**config.mk**
```make
export PLATFORM = ihp-sg13g2
export DESIGN_NAME = rng_debiaser
export DESIGN_NICKNAME = d
export VERILOG_FILES = /design/src/rtl/rng_debiaser.sv
export SDC_FILE = /design/constraint.sdc
export NUM_CORES = 1
export LEC_CHECK = 0
export ABC_AREA = 1
export BUFFER_PORTS_ARGS = -buffer_cell sg13g2_buf_2
export CORE_MARGIN = 20
export CORE_UTILIZATION = 59
export DETAILED_ROUTE_END_ITERATION = 8
export PLACE_DENSITY = 0.88
export SYNTH_ARGS = -nofsm -noshare
export SYNTH_HDL_FRONTEND = slang
export SYNTH_SLANG_ARGS = --single-unit
```
**constraint.sdc**
```tcl
create_clock -name clk -period 3.3 [get_ports clk]
set_clock_uncertainty 0.1 [all_clocks]
set_input_delay 0.165 -clock clk [delete_from_list [all_inputs] [get_ports clk]]
set_output_delay 0.165 -clock clk [all_outputs]
set_load 0.01 [all_outputs]
```
**src/rtl/rng_debiaser.sv**
```systemverilog
// rng_debiaser: multi-lane Von Neumann / XOR-pair / bypass entropy debiaser.
// Optional RNG_DEBIAS_STATS_EN adds the discard_cnt output.
module rng_debiaser #(
  parameter int NBITS = 256,
  parameter int NCH   = 1,
  parameter int CNTW  = 12
) (
  input  logic             clk,
  input  logic             rst,
  input  logic             start_p,
  input  logic [1:0]       mode,
  input  logic [CNTW-1:0]  target,
  input  logic             din_vld,
  input  logic [NCH-1:0]   din,
  output logic             busy,
  output logic             done_p,
  output logic [CNTW-1:0]  cnt,
  output logic [NBITS-1:0] y
`ifdef RNG_DEBIAS_STATS_EN
  ,
  output logic [CNTW-1:0]  discard_cnt
`endif
);

  localparam logic [CNTW-1:0] NB_C = CNTW'(NBITS);

  typedef enum logic [1:0] {
    S_IDLE,
    S_RUN,
    S_DONE
  } state_t;

  state_t           state_q, state_d;
  logic [1:0]       mode_q, mode_d;
  logic [CNTW-1:0]  tgt_q, tgt_d;
  logic [CNTW-1:0]  cnt_q, cnt_d;
  logic [NBITS-1:0] y_q, y_d;
  logic             phase_q, phase_d;
  logic [NCH-1:0]   first_q, first_d;
  logic [CNTW-1:0]  acc;

  logic             is_byp, is_xor;
  logic [NCH-1:0]   pv, pb;

  assign is_byp = (mode_q == 2'b10);
  assign is_xor = (mode_q == 2'b01);

`ifdef RNG_DEBIAS_STATS_EN
  logic [CNTW-1:0]  disc_q, disc_d;
  logic [NCH-1:0]   pdisc;

  assign pdisc = (!is_byp && !is_xor && phase_q)
               ? ~(first_q ^ din) : '0;
  assign discard_cnt = disc_q;
`endif

  // Per-lane produced-bit valid/value; reserved mode falls into VN
  always_comb begin
    pv = '0;
    pb = '0;
    unique case (1'b1)
      is_byp: begin
        pv = '1;
        pb = din;
      end
      is_xor: begin
        if (phase_q) begin
          pv = '1;
          pb = first_q ^ din;
        end
      end
      default: begin
        if (phase_q) begin
          pv = first_q ^ din;
          pb = first_q;
        end
      end
    endcase
  end

  always_comb begin
    state_d = state_q;
    mode_d  = mode_q;
    tgt_d   = tgt_q;
    cnt_d   = cnt_q;
    y_d     = y_q;
    phase_d = phase_q;
    first_d = first_q;
    acc     = '0;
`ifdef RNG_DEBIAS_STATS_EN
    disc_d  = disc_q;
`endif
    unique case (state_q)
      S_IDLE: begin
        if (start_p) begin
          state_d = S_RUN;
          mode_d  = mode;
          tgt_d   = (target > NB_C) ? NB_C : target;
          cnt_d   = '0;
          y_d     = '0;
          phase_d = 1'b0;
          first_d = '0;
`ifdef RNG_DEBIAS_STATS_EN
          disc_d  = '0;
`endif
        end
      end
      S_RUN: begin
        if (din_vld) begin
          if (!is_byp) begin
            phase_d = ~phase_q;
            if (!phase_q) first_d = din;
          end
          // Lanes past the target limit are dropped this cycle
          for (int i = 0; i < NCH; i++) begin
            if (cnt_q + acc < tgt_q) begin
              if (pv[i]) begin
                y_d = {pb[i], y_d[NBITS-1:1]};
                acc = acc + CNTW'(1);
              end
`ifdef RNG_DEBIAS_STATS_EN
              if (pdisc[i] && disc_d != '1)
                disc_d = disc_d + CNTW'(1);
`endif
            end
          end
        end
        cnt_d = cnt_q + acc;
        if (cnt_d >= tgt_q) state_d = S_DONE;
      end
      S_DONE: state_d = S_IDLE;
      default: state_d = S_IDLE;
    endcase
  end

  always_ff @(posedge clk) begin
    if (rst) begin
      state_q <= S_IDLE;
      mode_q  <= '0;
      tgt_q   <= '0;
      cnt_q   <= '0;
      y_q     <= '0;
      phase_q <= 1'b0;
      first_q <= '0;
`ifdef RNG_DEBIAS_STATS_EN
      disc_q  <= '0;
`endif
    end else begin
      state_q <= state_d;
      mode_q  <= mode_d;
      tgt_q   <= tgt_d;
      cnt_q   <= cnt_d;
      y_q     <= y_d;
      phase_q <= phase_d;
      first_q <= first_d;
`ifdef RNG_DEBIAS_STATS_EN
      disc_q  <= disc_d;
`endif
    end
  end

  assign busy   = (state_q == S_RUN);
  assign done_p = (state_q == S_DONE);
  assign cnt    = cnt_q;
  assign y      = y_q;

endmodule
```
==> impl_metrics.csv, run 1 <==
group,metric,value,unit
run_status,run_status,"complete, no violations",
routing,drt_iter0_markers,1094,
synth,synthSimpleGateAreaFrac,12.85,%
sta,setup-tns-final,0,ps
floorplanning,start_util,60.03,%
global_route,grt-ovfl-total,0,
floorplanning,coreArea,37570,um2
synth,synth_xor_area_share,0.7727,%
finish,final_util,79.11,%
critical_path,cp_data_required_time,3360,ps
finish,fin_nets,2060,
synth,yosysSeqAreaShare,61.50,%
floorplanning,chipHeight,235.5,um
clock_tree,clock_latency,300,ps
placement,io_buffer_count,288,
clock_tree,numCtsBuffers,45,
min_path,hp-class,"input pin to flop",
global_route,first_global_vias,11330,
routing,wl_metal3,21810,um
clock_tree,cts_setup_buffers,0,
sta,setup_viol,0,
routing,drt-total-wl,55570,um
sta,rsz0062_at_grt,"no",
synth,synth_compound_area_share,14.38,%
synth,synth_cell_types,26,
routing,wirelength_metal2,29670,um
placement,place_inst,1982,
power_and_ir_drop,power_density,332.3,nW/um2
sta,timing.final.crit_share,73.80,%
clock_tree,cts_tree,"built",
synth,avgSynthCellArea,16.47,um2
clock_tree,clock_sinks,283,
global_route,grt_pass1_wl,83910,um
sta,hold_viol_final,0,
critical_path,end_kind,"flop",
synth,synth_comb_area_leader,"compound AO/OA/AOI/OAI gates",
synth,yosys_warnings,1,
placement,dpl.hpwl,40780,um
finish,drive_gt1_share,17.27,%
sta,worst_slew_pin_slew,313.1,ps
power_and_ir_drop,vdd.ir_drop.worst,0.01409,V
critical_path,path_max_fanout,8,
synth,synth.area.mux_share,0,%
floorplanning,io_pins,289,
sta,drv_slew,0,
floorplanning,die_width,235.5,um
sta,fin_crit,2436,ps
clock_tree,cts_root_buffer,"buf_8",
critical_path,cp.arrival,2500,ps
clock_tree,clkTransAtPathRegs,30,ps
clock_tree,h-tree-depth,3,
clock_tree,clockBufferDepth,3,
synth,synth.cell_area,22550,um2
routing,drt_pass1_iterations,5,
placement,place.gp.congestion,0.5797,
sta,drv_fanout,0,
finish,final_common_cell,"nand2_1",
global_route,antenna_found_initial,0,
floorplanning,num_tap_cells,0,
routing,ant_nets,0,
floorplanning,dieArea,55460,um2
routing,metal4_length,4068,um
finish,regArea,13860,um2
routing,vias_per_cell,5.734,
finish,fill_cells,1347,
finish,multi_input_area,6321,um2
sta,timing.fmax,0.4106,GHz
power_and_ir_drop,p_leak,728.2,nW
routing,wl_per_cell,27.18,um
finish,layout.cells.non_filler,2044,
global_route,grt_max_degree,9,
synth,syn_inst,1369,
finish,syn_to_final_growth,31.79,%
finish,diodes,0,
routing,remaining_drc_errors,0,
floorplanning,core.rowCount,51,
synth,ys_ff_latch,283,
critical_path,cp-start-kind,"input pin",
routing,via_count,11720,
sta,relSlewSlack,87.51,%
global_route,grt_usage,13.03,%
critical_path,path_class,"input pin to flop",
finish,final_cell_mix,"nand2_1, buf_2, inv_1, dfrbpq_1, tiehi",
run,cap_violations,0,
worst max-delay path: stages:
cell and delay, ps:
dlygate4sd3_1 380, buf_2 100, xnor2_1 90, inv_1 50, o21ai_1 90, nand2_1 80
nand2_1 80, nor2_1 70, o21ai_1 260, buf_1 190, buf_1 170, buf_1 200
buf_1 210, buf_1 230, a22oi_1 140
cell type report:
class / instances / share of cell area (%)
Sequential cell: 283 / 46.65
Multi-Input combinational cell: 699 / 21.27
Timing Repair Buffer: 444 / 12.97
Clock buffer: 50 / 6.972
Tie cell: 283 / 6.911
Inverter: 285 / 5.232
kinds of logic after synthesis:
family                    after synthesis
xor gates and xnor gates               12
and+or+nand+nor                       381
AOI/OAI and AO/OA                     306
DFF                                   283
other                                   1
buffers and inverters                 386
through the flow:
step | setup slack [ps] | hold slack, ps | instance area [um2] | power [W]
floorplan | 1476 | 170.7 | 24600 | 0.006137
global placement | 982.2 | 189.1 | 27450 | 0.006761
detailed placement | 853.5 | 196.1 | 27450 | 0.006832
CTS | 821.1 | 31.87 | 29720 | 0.009869
global route | 620.4 | 69.04 | 29720 | 0.01017
finish | 864.4 | 88.26 | 29720 | 0.009876
sequential cells by signal, indices dropped and copies added, names as in the netlist:
register  cells
cnt          12
first_q       1
mode_q        2
phase_q       1
state_q       2
tgt_q         9
y           256
cells in the mapped netlist:
library cell  number  share of area (%)
nand3_1           12               0.48
nor2_2             1              0.048
a22oi_1          259                 12
xnor2_1            8               0.52
buf_4              2               0.13
nand2b_1           4               0.16
a21oi_2            1              0.064
nor2b_2            1              0.056
xor2_1             4               0.26
tiehi              1              0.032
nor3_2             3               0.22
nand2_2            7               0.34
nor2b_1            5               0.20
buf_8              3               0.31
inv_1            283                6.8
nor4_1             1              0.048
nand4_1            6               0.29
nand2_1          306                9.9
a21oi_1           21               0.85
nor2_1            32                1.0
inv_2              2              0.064
buf_2              4               0.16
buf_1             92                3.0
o21ai_1           25                1.0
nor3_1             3               0.12
dfrbpq_1         283                 62
repair_timing:
action                                 4_1_cts  5_1_grt
gates resized for setup                      0        0
hold buffers                                12        0
endpoints found under the hold margin       15        0
worst paths after layout:
path / endpoint / cells past startpoint / slack (ps) / start
worst max-delay path: y[224]$_SDFFE_PP0P_ / 15 / 860 / din
worst min-delay path: tgt_q[8]$_SDFFE_PP0P_ / 5 / 90 / target[10]
worst max register to register: y[224]$_SDFFE_PP0P_ / 16 / 870 / cnt[4]$_SDFFE_PP0P_
worst min register to register: y[131]$_SDFFE_PP0P_ / 2 / 200 / y[131]$_SDFFE_PP0P_
power by group:
part | internal (W) | switching (W)
clock network | 0.00200 | 0.00102
registers | 0.00531 | 0.000291
logic | 0.000473 | 0.000788
routing by layer:
metal   global-route usage, %  vias up  part of all wire (%)
Metal1                      -     5717                     -
Metal5                      0        -                 0.022
Metal4                 0.8487        6                   7.3
Metal3                  17.79      594                    39
Metal2                  35.58     5404                    53
(Power assumes the default switching activity.)
==> run 2, diff against run 1 <==
--- a/config.mk
+++ b/config.mk
@@ -8,9 +8,9 @@
 export ABC_AREA = 1
 export BUFFER_PORTS_ARGS = -buffer_cell sg13g2_buf_2
 export CORE_MARGIN = 20
-export CORE_UTILIZATION = 59
+export CORE_UTILIZATION = 49
 export DETAILED_ROUTE_END_ITERATION = 8
-export PLACE_DENSITY = 0.88
+export PLACE_DENSITY = 0.78
 export SYNTH_ARGS = -nofsm -noshare
 export SYNTH_HDL_FRONTEND = slang
 export SYNTH_SLANG_ARGS = --single-unit
==> constraint.sdc (replaced) <==
create_clock -name clk -period 2 [get_ports clk]
set_clock_uncertainty 0.1 [all_clocks]
set_input_delay 0.1 -clock clk [delete_from_list [all_inputs] [get_ports clk]]
set_output_delay 0.1 -clock clk [all_outputs]
set_load 0.01 [all_outputs]
==> impl_metrics.csv, run 2 (synthesis results as in run 1) <==
group,metric,value,unit
run_status,run_status,"complete, no violations",
min_path,hp-class,"input pin to flop",
routing,vias_per_cell,5.321,
critical_path,cp-start-kind,"flop",
clock_tree,clockBufferDepth,3,
finish,final_cell_mix,"buf_2, nand2_1, tiehi, inv_1, dfrbpq_1",
floorplanning,chipHeight,254.5,um
floorplanning,coreArea,45320,um2
placement,place_inst,2027,
critical_path,cp_data_required_time,2080,ps
routing,remaining_drc_errors,0,
sta,setup-tns-final,0,ps
critical_path,end_kind,"flop",
sta,fin_crit,1938,ps
finish,layout.cells.non_filler,2105,
sta,setup_viol,0,
run,cap_violations,0,
clock_tree,clock_latency,300,ps
routing,wl_per_cell,24.15,um
power_and_ir_drop,power_density,536.5,nW/um2
routing,drt_pass1_iterations,5,
critical_path,path_max_fanout,5,
clock_tree,cts_root_buffer,"buf_8",
finish,regArea,13880,um2
placement,io_buffer_count,288,
power_and_ir_drop,pwr-share-seq,56.6,%
critical_path,cp.arrival,2020,ps
sta,drv_fanout,0,
power_and_ir_drop,netSwitchingFraction,20.70,%
sta,relSlewSlack,88.49,%
global_route,grt-ovfl-total,0,
finish,syn_to_final_growth,34.56,%
finish,drive_gt1_share,19.19,%
power_and_ir_drop,combPwrFrac,12.9,%
floorplanning,io_pins,289,
routing,drt_iter0_markers,761,
finish,largest_register_ffs,256,
power_and_ir_drop,vdd.ir_drop.worst,0.02331,V
clock_tree,cts_tree,"built",
clock_tree,clock_sinks,283,
power_and_ir_drop,p_leak,1135,nW
finish,fin_nets,2121,
global_route,grt_max_degree,9,
global_route,antenna_found_initial,0,
clock_tree,clkTransAtPathRegs,30,ps
global_route,grt_usage,10.03,%
finish,diodes,0,
finish,final_common_cell,"buf_2",
global_route,grt_pass1_wl,77440,um
global_route,first_global_vias,11030,
sta,drv_slew,0,
power_and_ir_drop,p_clk_share,30.5,%
placement,place.gp.congestion,0.5742,
power_and_ir_drop,p_sw,0.003369,W
routing,via_count,11200,
sta,timing.fmax,0.5161,GHz
sta,hold_viol_final,0,
power_and_ir_drop,intPower,0.01291,W
sta,timing.final.crit_share,96.89,%
clock_tree,numCtsBuffers,45,
floorplanning,core.rowCount,56,
clock_tree,h-tree-depth,3,
sta,worst_slew_pin_slew,288.5,ps
sta,rsz0062_at_grt,"yes",
floorplanning,start_util,49.76,%
floorplanning,dieArea,64790,um2
critical_path,path_class,"flop to flop",
floorplanning,die_width,254.5,um
finish,fill_cells,2154,
routing,ant_nets,0,
routing,drt-total-wl,50850,um
placement,dpl.hpwl,39650,um
floorplanning,num_tap_cells,0,
finish,multi_input_area,6343,um2
run 2: cell types whose count changed in the layout (fill, tap and decap cells not counted), moves of 8 or more:
cell,change
dfrbpq_2,+8
buf_1,+23
buf_2,+30
dfrbpq_1,-8
run 2: power groups by stage:
stage	Clock, W	Sequential [W]	Combinational (W)
6_report	0.00496	0.00922	0.00210
5_1_grt	0.00521	0.00930	0.00232
4_1_cts	0.00501	0.00922	0.00209
3_5_place_dp	0	0.00928	0.00206
3_3_place_gp	0	0.00926	0.00198
2_1_floorplan	0	0.00927	0.000852
run 2: worst paths after layout:
kind / slack [ps] / cells after the start / from / to
worst max register to register: 60 / 15 / cnt[3]$_SDFFE_PP0P_ / state_q[0]$_SDFFE_PP0P_
worst min-delay path: 30 / 4 / start_p / cnt[11]$_SDFFE_PP0P_
worst max-delay path: 60 / 15 / cnt[3]$_SDFFE_PP0P_ / state_q[0]$_SDFFE_PP0P_
worst min register to register: 200 / 2 / mode_q[0]$_SDFFE_PP0P_ / mode_q[0]$_SDFFE_PP0P_
run 2: per-stage QoR:
step                hold WS [ps]  util, %  total power [W]  instance area [um2]  setup slack (ps)
finish                     33.12    66.96          0.01628                30340             62.26
global route               11.00    66.96          0.01683                30340            -86.15
CTS                        8.830    66.62          0.01633                30190             3.398
detailed placement         184.2    61.52          0.01133                27880            -59.05
global placement           179.6    61.43          0.01124                27840             92.11
floorplan                  105.7        -          0.01013                24600             175.5
run 2: critical path, stage by stage, from the launching register on:
cell      delay, ps
dfrbpq_1        200
inv_1           110
nand2_1          80
nand2_1          60
nor2_1           60
nand3_1          60
nand2_2          70
nor3_2          110
nand4_1         150
nor3_2          170
nand3_1         210
xnor2_1         170
nor2_2           70
nand3_1         100
nand2_1          60
a21oi_2          50
run 2: what timing repair did:
item / in CTS / in global routing
setup endpoints to repair: 30 / 207
gates resized for setup: 6 / 22
hold buffers: 14 / 0
pin swaps: 0 / 7
setup buffers: 0 / 14
gates cloned: 0 / 0
endpoints found under the hold margin: 16 / 0
run 2: cell type report:
cell class,count,area share (%)
Multi-Input combinational cell,699,20.90
Inverter,285,5.130
Tie cell,283,6.769
Clock buffer,50,6.828
Timing Repair Buffer,505,14.63
Sequential cell,283,45.74
run 2: routing by layer:
| layer | global-route usage (%) | wire length, um | up-vias |
|---|---|---|---|
| Metal1 | - | - | 5846 |
| Metal2 | 26.23 | 27570 | 5020 |
| Metal3 | 14.94 | 21330 | 335 |
| Metal4 | 0.1740 | 1943 | 0 |
| Metal5 | 0 | 0 | - |
